`src/rtl/traffic_pkg.sv`:
```
// rtl/traffic_pkg.sv - phase encodings, light constants and phase helpers
package traffic_pkg;

   typedef enum logic [2:0] {
      S_G2    = 3'd0,
      S_Y2    = 3'd1,
      S_R1    = 3'd2,
      S_G1    = 3'd3,
      S_Y1    = 3'd4,
      S_R2    = 3'd5,
      S_FLASH = 3'd6
   } phase_e;

   localparam logic [2:0] RED       = 3'b100;
   localparam logic [2:0] YELLOW    = 3'b010;
   localparam logic [2:0] GREEN     = 3'b001;
   localparam logic [1:0] WALK      = 2'b01;
   localparam logic [1:0] DONT_WALK = 2'b10;

   function automatic logic is_green(input phase_e p);
      return (p == S_G1) || (p == S_G2);
   endfunction

endpackage

```
`src/rtl/tick_prescaler.sv`:
```
// rtl/tick_prescaler.sv - divides clock into a one-cycle tick every TICK_DIV cycles
module tick_prescaler #(
   parameter int TICK_DIV = 50
) (
   input  logic clock,
   input  logic resetn,
   input  logic hold,
   output logic tick
);
   localparam int W = (TICK_DIV > 1) ? $clog2(TICK_DIV) : 1;
   localparam logic [W-1:0] LAST = W'(TICK_DIV - 1);

   logic [W-1:0] count_q, count_d;

   always_comb begin
      count_d = count_q;
      if (!hold) begin
         count_d = (count_q == LAST) ? '0 : count_q + W'(1);
      end
   end

   always_ff @(posedge clock) begin
      if (!resetn) begin
         count_q <= '0;
      end else begin
         count_q <= count_d;
      end
   end

   assign tick = (count_q == LAST) && !hold;

endmodule

```
`src/rtl/traffic_phase_ctrl.sv`:
```
// rtl/traffic_phase_ctrl.sv - timed two-road intersection controller
// Optional night flash mode is enabled by defining TRAFFIC_NIGHT_FLASH_EN.
module traffic_phase_ctrl
   import traffic_pkg::*;
#(
   parameter int TICK_DIV        = 50,
   parameter int CNT_W           = 8,
   parameter int GREEN_TICKS     = 20,
   parameter int YELLOW_TICKS    = 4,
   parameter int ALLRED_TICKS    = 2,
   parameter int PED_SHORT_TICKS = 5
) (
   input  logic       clock,
   input  logic       resetn,
   input  logic       change,
   input  logic       hold,
`ifdef TRAFFIC_NIGHT_FLASH_EN
   input  logic       night,
`endif
   input  logic [1:0] ped_req,
   output logic [2:0] t1,
   output logic [2:0] t2,
   output logic [1:0] p1,
   output logic [1:0] p2,
   output logic [1:0] ped_pend,
   output logic [2:0] state
);
   localparam logic [CNT_W-1:0] G_LOAD     = CNT_W'(GREEN_TICKS - 1);
   localparam logic [CNT_W-1:0] Y_LOAD     = CNT_W'(YELLOW_TICKS - 1);
   localparam logic [CNT_W-1:0] AR_LOAD    = CNT_W'(ALLRED_TICKS - 1);
   localparam logic [CNT_W-1:0] SHORT_LOAD = CNT_W'(PED_SHORT_TICKS - 1);

   phase_e           phase_q, phase_d;
   logic [CNT_W-1:0] timer_q, timer_d;
   logic [1:0]       walk_q, walk_d;
   logic [1:0]       pend_q, pend_d;
   logic             change_q;
   logic             tick, change_edge, shorten;
`ifdef TRAFFIC_NIGHT_FLASH_EN
   logic             flash_q, flash_d;
`endif

   tick_prescaler #(.TICK_DIV(TICK_DIV)) u_prescaler (
      .clock  (clock),
      .resetn (resetn),
      .hold   (hold),
      .tick   (tick)
   );

   function automatic phase_e next_phase(input phase_e p);
      case (p)
         S_G2:    return S_Y2;
         S_Y2:    return S_R1;
         S_R1:    return S_G1;
         S_G1:    return S_Y1;
         S_Y1:    return S_R2;
         default: return S_G2;
      endcase
   endfunction

   function automatic logic [CNT_W-1:0] load_for(input phase_e p);
      case (p)
         S_G1, S_G2: return G_LOAD;
         S_Y1, S_Y2: return Y_LOAD;
         default:    return AR_LOAD;
      endcase
   endfunction

   // Bit 0 is crossing 1 (walks with T1), bit 1 is crossing 2 (walks with T2);
   // a request cuts short the green of the opposing road.
   assign change_edge = change & ~change_q;
   assign shorten     = ((phase_q == S_G2 && ped_req[0]) || (phase_q == S_G1 && ped_req[1]))
                        && (timer_q > SHORT_LOAD);

   always_comb begin
      phase_d = phase_q;
      timer_d = timer_q;
      walk_d  = walk_q;
      pend_d  = pend_q | ped_req;
`ifdef TRAFFIC_NIGHT_FLASH_EN
      flash_d = flash_q;
      if (phase_q == S_FLASH) begin
         if (tick) begin
            if (night) begin
               flash_d = ~flash_q;
            end else begin
               phase_d = S_R2;
               timer_d = AR_LOAD;
            end
         end
      end else
`endif
      if (tick && timer_q == '0) begin
         phase_d = next_phase(phase_q);
`ifdef TRAFFIC_NIGHT_FLASH_EN
         if (night && (phase_q == S_R1 || phase_q == S_R2)) begin
            phase_d = S_FLASH;
            flash_d = 1'b1;
         end
`endif
         timer_d = load_for(phase_d);
         if (phase_d == S_G1) begin
            walk_d[0] = pend_q[0] | ped_req[0];
            pend_d[0] = 1'b0;
         end
         if (phase_d == S_G2) begin
            walk_d[1] = pend_q[1] | ped_req[1];
            pend_d[1] = 1'b0;
         end
      end else if (change_edge && is_green(phase_q)) begin
         timer_d = '0;
      end else if (shorten) begin
         timer_d = SHORT_LOAD;
      end else if (tick) begin
         timer_d = timer_q - CNT_W'(1);
      end
   end

   always_ff @(posedge clock) begin
      if (!resetn) begin
         phase_q  <= S_R2;
         timer_q  <= AR_LOAD;
         walk_q   <= '0;
         pend_q   <= '0;
         change_q <= 1'b0;
`ifdef TRAFFIC_NIGHT_FLASH_EN
         flash_q  <= 1'b0;
`endif
      end else begin
         phase_q  <= phase_d;
         timer_q  <= timer_d;
         walk_q   <= walk_d;
         pend_q   <= pend_d;
         change_q <= change;
`ifdef TRAFFIC_NIGHT_FLASH_EN
         flash_q  <= flash_d;
`endif
      end
   end

   always_comb begin
      t1 = RED;
      t2 = RED;
      p1 = DONT_WALK;
      p2 = DONT_WALK;
      case (phase_q)
         S_G1: begin
            t1 = GREEN;
            if (walk_q[0]) p1 = WALK;
         end
         S_Y1: t1 = YELLOW;
         S_G2: begin
            t2 = GREEN;
            if (walk_q[1]) p2 = WALK;
         end
         S_Y2: t2 = YELLOW;
`ifdef TRAFFIC_NIGHT_FLASH_EN
         S_FLASH: begin
            t1 = flash_q ? YELLOW : 3'b000;
            t2 = flash_q ? RED : 3'b000;
            p1 = 2'b00;
            p2 = 2'b00;
         end
`endif
         default: ;
      endcase
   end

   assign ped_pend = pend_q;
   assign state    = phase_q;

endmodule
```
`config.mk`:
```
export PLATFORM = asap7
export DESIGN_NAME = traffic_phase_ctrl
export DESIGN_NICKNAME = d
export VERILOG_FILES = /design/src/rtl/traffic_pkg.sv /design/src/rtl/tick_prescaler.sv /design/src/rtl/traffic_phase_ctrl.sv
export SDC_FILE = /design/constraint.sdc
export NUM_CORES = 1
export LEC_CHECK = 0
export ABC_CLOCK_PERIOD_IN_PS = 599
export BUFFER_PORTS_ARGS = -buffer_cell BUFx2_ASAP7_75t_R
export CAP_MARGIN = 10
export CORE_AREA = 1 1 10.5 7.9
export CORNER = WC
export CTS_CLUSTER_DIAMETER = 5
export DETAILED_ROUTE_END_ITERATION = 16
export DIE_AREA = 0 0 11.5 8.9
export MAX_ROUTING_LAYER = M5
export PLACE_DENSITY = 0.58
export SKIP_LAST_GASP = 1
export SYNTH_ARGS = -nofsm -noshare
export SYNTH_HDL_FRONTEND = slang
export SYNTH_HIERARCHICAL = 1
export SYNTH_MINIMUM_KEEP_SIZE = 0
export SYNTH_SLANG_ARGS = --single-unit
```
`constraint.sdc`:
```
# times in ps, capacitances in fF
create_clock -name clock -period 599 [get_ports clock]
set_clock_uncertainty 20 [all_clocks]
set_input_delay 59.9 -clock clock [delete_from_list [all_inputs] [get_ports clock]]
set_output_delay 59.9 -clock clock [all_outputs]
set_load 3 [all_outputs]
```
Yosys cells after proc, flatten, opt, wreduce, memory -nomap -nowiden:

Index checks and enable logic that the tools add are counted.

* flip-flop bits (word level): 22
* input port bits: 6
* output and inout bits: 15
* word-level logic and storage cells: 57

* $add $sub $neg: 2
* magnitude comparators: 1
* eq/ne operators: 8
* muxes and demuxes: 17
* bitwise operators: 5
* reductions and logical operators: 17

Operators by type and width (number)
* two-way mux 8 bit: 4
* case mux 3 bit (5 select lines): 1
* case mux 3 bit (2 select lines): 2
* two-way mux 2 bit: 5
* case mux 5 bit (2 select lines): 1
* equality test 3 x 2 -> 1 bit (second input constant): 3
* > comparator 8 x 3 -> 1 bit (second input constant): 1
* logical NOT 8 bit: 1
* subtractor 8 x 1 -> 8 bit (second input constant): 1
* adder 6 x 1 -> 6 bit (second input constant): 1
* equality test 3 x 1 -> 1 bit (second input constant): 2
* equality test 3 bit (second input constant): 2
* equality test 6 bit (second input constant): 1
* logical AND 1 bit: 6
* logical NOT 3 bit: 2
* two-way mux 6 bit: 1
* AND reduction 2 bit: 2
* nonzero test 4 bit: 1
* OR reduction 2 bit: 2
* two-way mux 3 bit: 1
* logical OR 1 bit: 2
* two-way mux 1 bit: 2
* bitwise OR 1 bit: 2
* bitwise OR 2 bit: 1
* 3 further kinds: 3

Depth between registers and ports, before layout:

Gate-level depths: netlist of run 1.

* word-level depth: 8
* depth in mapped cells: 9
* mapped depth without buffers: 8

Modules after synthesis:

The synthesis of run 1 kept the hierarchy.

Modules (own cells, without submodules)
* traffic_phase_ctrl: times used 1, cells each 113, area each 14.595 um^2, sequential area each 4.666 um^2
* tick_prescaler: times used 1, cells each 27, area each 3.820 um^2, sequential area each 1.750 um^2

Worst setup path before layout of run 1:

No wires, ideal clock.

* path type: flip-flop to flip-flop
* from: register u_prescaler.count_q[0]
* to: register walk_q[0]
* library setup time: 27.3 ps
* data arrival time: 511.0 ps
* data required time: 551.7 ps
* slack: 40.7 ps
* cell stages (with the launch flop): 10
* buffers on the path: 1
* clock period less this slack: 558.3 ps
* cell sequence: DFFHQNx1 > OR2x2 > OR5x1 > INVx1 > AND4x2 > NAND2x2 > OR3x1 > NAND2x1 > OA211x2 > BUFx3

* cells in the longest elaborated chain, start to end: 4

Ends and longest elaborated chain
* start: declaration: RTL line tick_prescaler.sv:13 `logic [W-1:0] count_q, count_d;`
* start signal: assignment: RTL line tick_prescaler.sv:26 `count_q <= count_d;`
* equality test 6 bit: RTL line tick_prescaler.sv:30 `assign tick = (count_q == LAST) && !hold;`
* logical AND 1 bit: RTL line tick_prescaler.sv:30
* via tick: RTL line traffic_phase_ctrl.sv:38 `logic tick, change_edge, shorten;`
* logical AND 1 bit: RTL line traffic_phase_ctrl.sv:93 `if (tick && timer_q == '0) begin`
* AND reduction 2 bit (no source line)
* end signal: assignment: RTL line traffic_phase_ctrl.sv:132 `walk_q <= walk_d;`
* end: declaration: RTL line traffic_phase_ctrl.sv:35 `logic [1:0] walk_q, walk_d;`

The timed path passes the listed nets, and every way through them passes these cells.
A chain may end at the register's enable or synchronous reset.

Worst setup path after layout of run 1:

* from: register u_prescaler.count_q[0]
* to: register timer_q[1]

* cells in the longest elaborated chain, start to end: 4
* elaborated cells on any way between the ends: 5
* classes of those cells: 1 x eq/ne; 1 x mux; 3 x reduce/logical

Ends and longest elaborated chain
* equality test 6 bit (*): RTL line tick_prescaler.sv:30
* logical AND 1 bit (*): RTL line tick_prescaler.sv:30
* via tick: RTL line traffic_phase_ctrl.sv:38
* logical AND 1 bit: RTL line traffic_phase_ctrl.sv:93
* nonzero test 4 bit (no source line) or two-way mux 8 bit (tied branches)
* end signal: assignment: RTL line traffic_phase_ctrl.sv:131 `timer_q <= timer_d;`
* end: declaration: RTL line traffic_phase_ctrl.sv:34 `logic [CNT_W-1:0] timer_q, timer_d;`

The timed path passes the listed nets; every way through them passes the cells marked *.

==> flow_metrics.py, run 1 <==
metrics = {
    "logic_synthesis": {
        "synth_top_area_share": 0.348,
        "synth_cells": 140,
        "ys_warn_count": 33,
        "synth_seq_area_share": 0.348,
        "synth_seq_cells": 22,
        "synth_top_area_cell": "DFFHQNx1",
        "netlist_area_um2": 18.4,
        "synth_cell_types": 36,
        "synth_nets": 146,
        "synthTopCellsByArea": "DFFHQNx1 35%, NAND2x1 6.7%, AND2x2 4.8%",
        "syn_area_per_cell_um2": 0.132,
    },
    "floorplan": {
        "dieArea_um2": 102,
        "die_y_um": 8.90,
        "start_util": 0.289,
        "core_area_um2": 63.8,
        "io_pins": 21,
        "fp.dieW_um": 11.5,
        "rows": 25,
    },
    "power_and_ir_drop": {
        "p_clk_frac": 0.280,
        "p_sw_frac": 0.235,
        "intPower_mw": 0.0410,
        "power.net_switching_mw": 0.0127,
        "pwr-share-comb": 0.069,
        "power.density_mw_per_mm2": 2590,
        "ir_drop_v": 0.000650,
        "power_frac_seq": 0.651,
        "power.leakage_nw": 284,
    },
    "worst_setup_path": {
        "critical_path.startpoint": "u_prescaler/count_q[0]",
        "ff2ff_setup_slack_ps": 43,
        "critPathCaptureType": "register",
        "timing.rr.end": "timer_q[1]",
        "arrival_ps": 587,
        "cp_cell_sequence": "OR2x2 > OR5x1 > INVx1 > AND4x2 > NAND2x2 > OR3x1 > OAI21x1 > AND5x2",
        "slowest_delay_ps": 110,
        "start_kind": "register",
        "critPathBufInv": 1,
        "crit_type": "register to register",
        "crit_cells": 8,
        "path_delay_family": "simple AND/OR/NAND/NOR gates",
        "worstSetupEndpoint": "timer_q[1]",
        "worstPathMaxFanout": 8,
        "r2r_start": "u_prescaler/count_q[0]",
        "reg2reg_depth": 8,
        "cp_slowest_cell": "DFFHQNx1",
        "crit_required_ps": 629,
    },
    "grt": {
        "grtUsagem2": 0.0825,
        "grt_use_m3": 0.0671,
        "grt_first_pass_wirelength_um": 483,
        "grt_max_degree": 21,
        "grt_util_m4": 0.0105,
        "top_usage_layer": "M2",
        "grt_pass1_vias": 1150,
        "gr-total-overflow": 0,
        "grtUsageTotal": 0.0463,
    },
    "sta": {
        "finalSetupViolations": 0,
        "tightest_slew_ps": 125,
        "rsz0062_at_grt": "false",
        "fin_crit_ps": 556,
        "fin_crit_sh": 0.929,
        "slew_violations": 0,
        "fmax_mhz": 1800,
        "relSlewSlack": 0.608,
        "finalHoldViolCount": 0,
        "hold_ws_ps": 14.9,
        "setup_tns_ps": 0,
    },
    "final_layout": {
        "final_common_cell": "BUFx2",
        "drive_gt1_frac": 0.430,
        "final_nets": 165,
        "num_antenna_cells": 0,
        "area_growth_pct": 13.3,
        "mostFrequentLayoutCells": "26 x BUFx2, 22 x DFFHQNx1, 14 x INVx1, 14 x NAND2x1",
    },
    "route": {
        "antenna_left": 0,
        "finalWirelength_um": 291,
        "via_per_inst": 5.80,
        "drt-pass1-iter-count": 2,
        "wire_per_inst_um": 1.40,
        "drcViolationCount": 0,
        "drtIter0Drc": 40,
        "vias": 1207,
    },
    "flow_run": {
        "maxCapViolations": 0,
    },
    "placed_design": {
        "routabilityCongestion": 0.559,
        "dpl.hpwl_um": 226,
        "portBuffers": 20,
    },
    "status": {
        "status": "completed",
    },
    "clock_network": {
        "numCtsBuffers": 3,
        "clockRootBuffer": "BUFx2",
        "clkLatencyLatePin_ps": 72,
        "clk_pin_slew_worst_paths_ps": 61,
        "clock-sinks": 22,
        "htree_num_levels": 1,
        "clk_path_buf_depth": 2,
        "cts_tree": "built",
        "cts_setup_buffers": 0,
    },
    "worst_hold_path": {
        "hp-class": "input pin to register",
    },
}
[cells by family (layout without fill, tap and decap cells)]
kind of cell | count (synthesis) | in the layout | share of synthesized area
DFF | 22 | 22 | 0.348
and+or+nand+nor | 67 | 67 | 0.371
buffers and inverters | 24 | 42 | 0.0895
xor gates and xnor gates | 5 | 5 | 0.0443
AOI/OAI and AO/OA | 22 | 22 | 0.146
[cell usage after synthesis (all sizes together)]
cell    instances
AND2           12
OA22            1
AND4            5
AOI221          1
NOR3            1
BUF             9
OR3             9
NAND2          15
OR2             3
AND5            2
INV            15
AO31            1
AO22            2
DFFHQN         22
NOR2            4
AO21            5
XOR2            3
OA21            2
OR5             2
OR4             1
AOI21           2
OAI21           3
AO221           1
OA211           4
XNOR2           2
AND3           13
[sequential cells by signal, summed over array words and instances (netlist names)]
| name | cells |
|---|---|
| u_prescaler/count_q | 6 |
| timer_q | 8 |
| walk_q | 2 |
| state | 3 |
| change_q | 1 |
| ped_pend | 2 |
[worst min-delay path by stage]
stage	start	to	slack, ps	cells past startpoint
global placement	change	change_q	80	2
finish	resetn	state[0]	15	2
detailed placement	change	change_q	80	2
global route	change	change_q	10	3
floorplan	resetn	u_prescaler/count_q[2]	43	1
CTS	resetn	state[0]	12	2
[power groups by stage]
stage          Clock (mW)  Sequential (mW)  Combinational [mW]
2_1_floorplan           0           0.0365             0.00249
3_3_place_gp            0           0.0366             0.00364
3_5_place_dp            0           0.0366             0.00365
4_1_cts            0.0158           0.0352             0.00374
5_1_grt            0.0167           0.0352             0.00392
6_report           0.0151           0.0351             0.00371
[layer usage]
metal,up-vias,routed length [µm]
M1,511,-
M2,637,135
M3,39,130
M4,20,8
M5,0,16
M6,0,0
M7,-,0
[through the flow]
| stage | utilization | std cells | worst slack (ps) | power, mW | instance area [µm²] |
|---|---|---|---|---|---|
| 2_1_floorplan | - | 140 | 40.7 | 0.0390 | 18.4 |
| 3_3_place_gp | 0.321 | 203 | 54.6 | 0.0402 | 20.5 |
| 3_5_place_dp | 0.321 | 203 | 52.5 | 0.0402 | 20.5 |
| 4_1_cts | 0.327 | 208 | 40.5 | 0.0547 | 20.9 |
| 5_1_grt | 0.327 | 208 | 22.3 | 0.0558 | 20.9 |
| 6_report | 0.327 | 208 | 42.7 | 0.0540 | 20.9 |
[what timing repair did]
item                                   4_1_cts  5_1_grt
resized for setup                            0        0
endpoints found under the hold margin        1        0
hold buffers                                 1        0
[layout make-up]
| cell class | instances | area (µm²) |
|---|---|---|
| Clock inverter | 1 | 0.0729 |
| Sequential cell | 22 | 6.42 |
| Inverter | 15 | 0.671 |
| Timing Repair Buffer | 23 | 1.68 |
| Fill cell | 300 | 42.9 |
| Tap cell | 50 | 1.46 |
| Clock buffer | 3 | 0.219 |
| Multi-Input combinational cell | 94 | 10.4 |
No activity file was read; power rests on OpenSTA's default activity.
==> inputs of run 2 (changes only) <==
--- a/config.mk
+++ b/config.mk
@@ -5,7 +5,7 @@
 export SDC_FILE = /design/constraint.sdc
 export NUM_CORES = 1
 export LEC_CHECK = 0
-export ABC_CLOCK_PERIOD_IN_PS = 599
+export ABC_CLOCK_PERIOD_IN_PS = 490
 export BUFFER_PORTS_ARGS = -buffer_cell BUFx2_ASAP7_75t_R
 export CAP_MARGIN = 10
 export CORE_AREA = 1 1 10.5 7.9
@@ -14,7 +14,7 @@
 export DETAILED_ROUTE_END_ITERATION = 16
 export DIE_AREA = 0 0 11.5 8.9
 export MAX_ROUTING_LAYER = M5
-export PLACE_DENSITY = 0.58
+export PLACE_DENSITY = 0.6
 export SKIP_LAST_GASP = 1
 export SYNTH_ARGS = -nofsm -noshare
 export SYNTH_HDL_FRONTEND = slang
==> constraint.sdc (replaced) <==
# times in ps, capacitances in fF
create_clock -name clock -period 490 [get_ports clock]
set_clock_uncertainty 20 [all_clocks]
set_input_delay 49 -clock clock [delete_from_list [all_inputs] [get_ports clock]]
set_output_delay 49 -clock clock [all_outputs]
set_load 3 [all_outputs]
==> run 2 against run 1 <==
The run now ends with negative setup slack unresolved; utilization increased by 2.1 points; critical path depth unchanged; via count increased by 4.3%; fmax increased by 13%; sequential cell count unchanged; critical path type unchanged; cell area increased by 6.6%; non-clock buffer count increased by 17; first-iteration DRC count decreased by 63%; highest routed layer unchanged; combinational power increased by 47%.
==> flow_metrics.py, run 2 (synthesis results as in run 1) <==
metrics = {
    "worst_setup_path": {
        "r2r_start": "u_prescaler/count_q[0]",
        "timing.rr.end": "timer_q[6]",
        "crit_required_ps": 527,
        "critical_path.startpoint": "u_prescaler/count_q[0]",
        "arrival_ps": 528,
        "reg2reg_depth": 8,
        "crit_type": "register to register",
        "worstSetupEndpoint": "timer_q[6]",
        "worstPathMaxFanout": 5,
        "ff2ff_setup_slack_ps": -1,
        "critPathCaptureType": "register",
        "start_kind": "register",
    },
    "final_layout": {
        "finalNonFillerCells": 225,
        "largest_register": "timer_q",
        "multi_input_area_um2": 10.4,
        "largest_reg_flops": 8,
        "num_antenna_cells": 0,
        "final_common_cell": "BUFx2",
        "drive_gt1_frac": 0.491,
        "mostFrequentLayoutCells": "42 x BUFx2, 22 x DFFHQNx1, 14 x NAND2x1",
        "regArea_um2": 6.42,
        "area_growth_pct": 20.7,
        "fillers": 306,
        "final_nets": 182,
    },
    "route": {
        "m4_length_um": 19,
        "wire_per_inst_um": 1.42,
        "vias": 1259,
        "wl_m2_um": 157,
        "wl_m3_um": 133,
        "drt-pass1-iter-count": 2,
        "drcViolationCount": 0,
        "antenna_left": 0,
        "via_per_inst": 5.60,
        "finalWirelength_um": 320,
        "drtIter0Drc": 15,
    },
    "clock_network": {
        "clkLatencyLatePin_ps": 71,
        "clockRootBuffer": "BUFx2",
        "clock-sinks": 22,
        "clk_pin_slew_worst_paths_ps": 60,
        "numCtsBuffers": 3,
        "clk_path_buf_depth": 2,
        "cts_tree": "built",
        "htree_num_levels": 1,
    },
    "sta": {
        "finalHoldViolCount": 0,
        "fin_crit_ps": 491,
        "fmax_mhz": 2040,
        "tightest_slew_ps": 122,
        "rsz0062_at_grt": "true",
        "finalSetupViolations": 2,
        "setup_tns_ps": -2.16,
        "fin_crit_sh": 1.00,
        "fin_ws_ps": -1.18,
        "relSlewSlack": 0.618,
        "slew_violations": 0,
    },
    "placed_design": {
        "dpl.hpwl_um": 254,
        "routabilityCongestion": 0.564,
        "dp_slack_ps": 2.14,
        "portBuffers": 20,
        "dp.cells": 218,
    },
    "grt": {
        "gr-total-overflow": 0,
        "grt_pass1_vias": 1193,
        "grtUsageTotal": 0.0516,
        "grt_max_degree": 21,
        "grt_first_pass_wirelength_um": 526,
    },
    "status": {
        "violations": "negative setup slack",
        "status": "complete, but fails checks",
    },
    "power_and_ir_drop": {
        "power.density_mw_per_mm2": 3090,
        "power.leakage_nw": 319,
        "ir_drop_v": 0.000866,
        "total_power_mw": 0.0687,
    },
    "floorplan": {
        "io_pins": 21,
        "rows": 25,
        "dieArea_um2": 102,
        "die_y_um": 8.90,
        "core_area_um2": 63.8,
        "start_util": 0.289,
        "fp.dieW_um": 11.5,
    },
    "flow_run": {
        "maxCapViolations": 0,
    },
    "worst_hold_path": {
        "hp-class": "input pin to register",
        "worstHoldStart": "resetn",
    },
}
==> run 2: repair_timing <==
action                                  in CTS  in global routing
resized for setup                            0                  1
hold buffers                                 1                  0
setup buffers                                2                  0
pin swaps                                    5                  3
endpoints found under the hold margin        1                  0
endpoints found under the setup margin       2                  9
==> run 2: worst min path at each step <==
| stage | end | slack [ps] | cells after the start |
|---|---|---|---|
| after floorplan | u_prescaler/count_q[2] | 32 | 1 |
| after global placement | change_q | 69 | 2 |
| after detailed placement | change_q | 69 | 2 |
| after CTS | state[0] | 2 | 2 |
| after global routing | state[0] | 1 | 2 |
| final | state[0] | 4 | 2 |
==> run 2: worst max-delay path, stage by stage (launching register included) <==
cell	delay, ps
DFFHQNx1	90
OR2x2	41
OR5x1	79
INVx2	17
AND4x2	70
AND3x2	51
AND2x4	33
XNOR2x1	31
AND3x2	44
==> run 2: layer usage <==
layer  GRT usage  share of wire
M7             -              0
M6             -              0
M5        0.0118          0.031
M4        0.0143          0.059
M3        0.0664           0.42
M2         0.101           0.49
==> run 2: metrics by stage <==
step | area, µm² | hold slack [ps] | util
after floorplan | 18.4 | 31.9 | -
after global placement | 21.6 | 68.6 | 0.339
after detailed placement | 21.6 | 68.9 | 0.339
after CTS | 22.2 | 1.94 | 0.348
after global routing | 22.2 | 1.37 | 0.349
final | 22.2 | 3.66 | 0.349
==> run 2: area by class of cell <==
cell class	instances	share of cell area
tap	50	0.0656
multi-input combinational	94	0.466
sequential	22	0.289
timing repair buffer	40	0.134
inverter	15	0.0308
clock buffer	4	0.0151
==> run 2: power by group <==
part | internal (mW) | switching [mW]
combinational | 0.00263 | 0.00257
clock | 0.00783 | 0.0128
sequential | 0.0423 | 0.000277
total | 0.0528 | 0.0156
==> inputs of run 3 (changes only) <==
--- a/config.mk
+++ b/config.mk
@@ -8,13 +8,13 @@
 export ABC_CLOCK_PERIOD_IN_PS = 490
 export BUFFER_PORTS_ARGS = -buffer_cell BUFx2_ASAP7_75t_R
 export CAP_MARGIN = 10
-export CORE_AREA = 1 1 10.5 7.9
+export CORE_AREA = 1 1 8.3 6.4
 export CORNER = WC
 export CTS_CLUSTER_DIAMETER = 5
 export DETAILED_ROUTE_END_ITERATION = 16
-export DIE_AREA = 0 0 11.5 8.9
+export DIE_AREA = 0 0 9.3 7.4
 export MAX_ROUTING_LAYER = M5
-export PLACE_DENSITY = 0.6
+export PLACE_DENSITY = 0.85
 export SKIP_LAST_GASP = 1
 export SYNTH_ARGS = -nofsm -noshare
 export SYNTH_HDL_FRONTEND = slang
==> run 3 against run 2 <==
Utilization increased by 24 points; the flow still finishes with violations (negative setup slack); total power up 0.92%; largest power group unchanged; global-route usage rose by 3.2 points.
==> flow_metrics.py, run 3 (synthesis results as in run 1) <==
metrics = {
    "worst_setup_path": {
        "cp_slowest_cell": "DFFHQNx1",
        "critPathCaptureType": "register",
        "critical_path.startpoint": "u_prescaler/count_q[0]",
        "critPathBufInv": 1,
        "r2r_start": "u_prescaler/count_q[0]",
        "ff2ff_setup_slack_ps": -7,
        "crit_type": "register to register",
        "crit_required_ps": 522,
        "crit_top_cell": "AND3x2",
        "path_delay_family": "simple AND/OR/NAND/NOR gates",
        "timing.rr.end": "timer_q[6]",
        "start_kind": "register",
        "cp_cell_sequence": "OR2x2 > OR5x1 > INVx2 > AND4x2 > AND3x2 > AND2x4 > XNOR2x1 > AND3x2",
        "worstPathMaxFanout": 5,
        "arrival_ps": 528,
        "slowest_delay_ps": 91,
        "reg2reg_depth": 8,
    },
    "sta": {
        "fin_ws_ps": -6.56,
        "relSlewSlack": 0.619,
        "fin_crit_sh": 1.01,
        "fmax_mhz": 2010,
        "fin_crit_ps": 497,
        "finalHoldViolCount": 0,
        "rsz0062_at_grt": "true",
        "tightest_slew_ps": 122,
        "slew_violations": 0,
        "finalSetupViolations": 1,
    },
    "clock_network": {
        "clk_pin_slew_worst_paths_ps": 60,
        "numCtsBuffers": 3,
        "clock-sinks": 22,
        "cts_tree": "built",
        "clk_path_buf_depth": 2,
        "clockRootBuffer": "BUFx2",
        "htree_num_levels": 1,
        "clkLatencyLatePin_ps": 72,
    },
    "flow_run": {
        "maxCapViolations": 0,
    },
    "final_layout": {
        "fillers": 191,
        "regArea_um2": 6.42,
        "final_nets": 182,
        "finalNonFillerCells": 213,
        "finish.instance_area_um2": 21.9,
        "final_common_cell": "BUFx2",
        "multi_input_area_um2": 10.4,
        "drive_gt1_frac": 0.491,
        "mostFrequentLayoutCells": "41 x BUFx2, 22 x DFFHQNx1, 14 x NAND2x1",
        "largest_register": "timer_q",
        "area_growth_pct": 18.9,
        "num_antenna_cells": 0,
        "largest_reg_flops": 8,
    },
    "route": {
        "drt-pass1-iter-count": 2,
        "finalWirelength_um": 323,
        "wl_m3_um": 162,
        "via_per_inst": 6.29,
        "vias": 1340,
        "m4_length_um": 21,
        "antenna_left": 0,
        "drcViolationCount": 0,
        "wire_per_inst_um": 1.52,
        "drtIter0Drc": 19,
        "wl_m2_um": 128,
    },
    "status": {
        "status": "complete, but fails checks",
        "violations": "negative setup slack",
    },
    "grt": {
        "grt_max_degree": 21,
        "grtUsageTotal": 0.0840,
        "grt_pass1_vias": 1327,
        "grt_first_pass_wirelength_um": 570,
        "gr-total-overflow": 0,
    },
    "placed_design": {
        "portBuffers": 20,
        "routabilityCongestion": 0.555,
        "dp.cells": 203,
        "dpl.hpwl_um": 248,
        "placedInstanceArea_um2": 21.1,
    },
    "power_and_ir_drop": {
        "total_power_mw": 0.0693,
        "power.leakage_nw": 317,
        "power.density_mw_per_mm2": 3170,
        "ir_drop_v": 0.000847,
    },
    "floorplan": {
        "rows": 19,
        "die_y_um": 7.40,
        "dieArea_um2": 68.8,
        "core_area_um2": 37.1,
        "fp.dieW_um": 9.30,
        "io_pins": 21,
        "start_util": 0.496,
    },
    "worst_hold_path": {
        "hold_depth": 2,
        "hp-class": "input pin to register",
        "hold_end": "state[0]",
        "worstHoldStart": "resetn",
    },
}
==> run 3: where the power goes <==
group	internal (mW)	switching (mW)
Sequential	0.0423	0.000284
Combinational	0.00294	0.00271
Clock	0.00783	0.0130
Total	0.0531	0.0160
==> run 3: what timing repair did <==
item / 4_1_cts / 5_1_grt
pin swaps: 3 / 5
endpoints found under the setup margin: 5 / 8
endpoints found under the hold margin: 1 / 0
hold buffers: 1 / 0
setup buffers: 4 / 1
gates resized for setup: 1 / 1
==> run 3: metrics by stage <==
stage / setup TNS (ps) / utilization / hold slack [ps] / setup slack [ps]
2_1_floorplan: -316 / - / 31.9 / -54.7
3_3_place_gp: 0 / 0.567 / 68.6 / 4.60
3_5_place_dp: -13.1 / 0.567 / 69.2 / -3.91
4_1_cts: -14.2 / 0.588 / 0.614 / -9.11
5_1_grt: -31.6 / 0.590 / 3.24 / -15.3
6_report: -6.56 / 0.590 / 1.82 / -6.56
==> run 3: metal layers <==
metal	vias to the layer above	track usage	share of wire
M7	-	-	0
M4	15	0.0236	0.065
M6	0	-	0
M5	0	0.0167	0.034
M2	728	0.134	0.40
M1	544	-	-
M3	53	0.138	0.50
==> run 3: cell type report <==
type / instances / area share
clock buffers: 4 / 0.0153
inverters: 15 / 0.0313
multi-input cells: 94 / 0.475
flip-flops and latches: 22 / 0.293
well taps: 38 / 0.0506
repair buffers: 40 / 0.134
==> run 3: worst max path at each step <==
stage / cells after the start / slack (ps) / to
floorplan: 9 / -55 / walk_q[0]
global placement: 8 / 5 / timer_q[1]
detailed placement: 8 / -4 / timer_q[1]
CTS: 8 / -9 / timer_q[6]
global route: 8 / -15 / timer_q[6]
finish: 8 / -7 / timer_q[6]
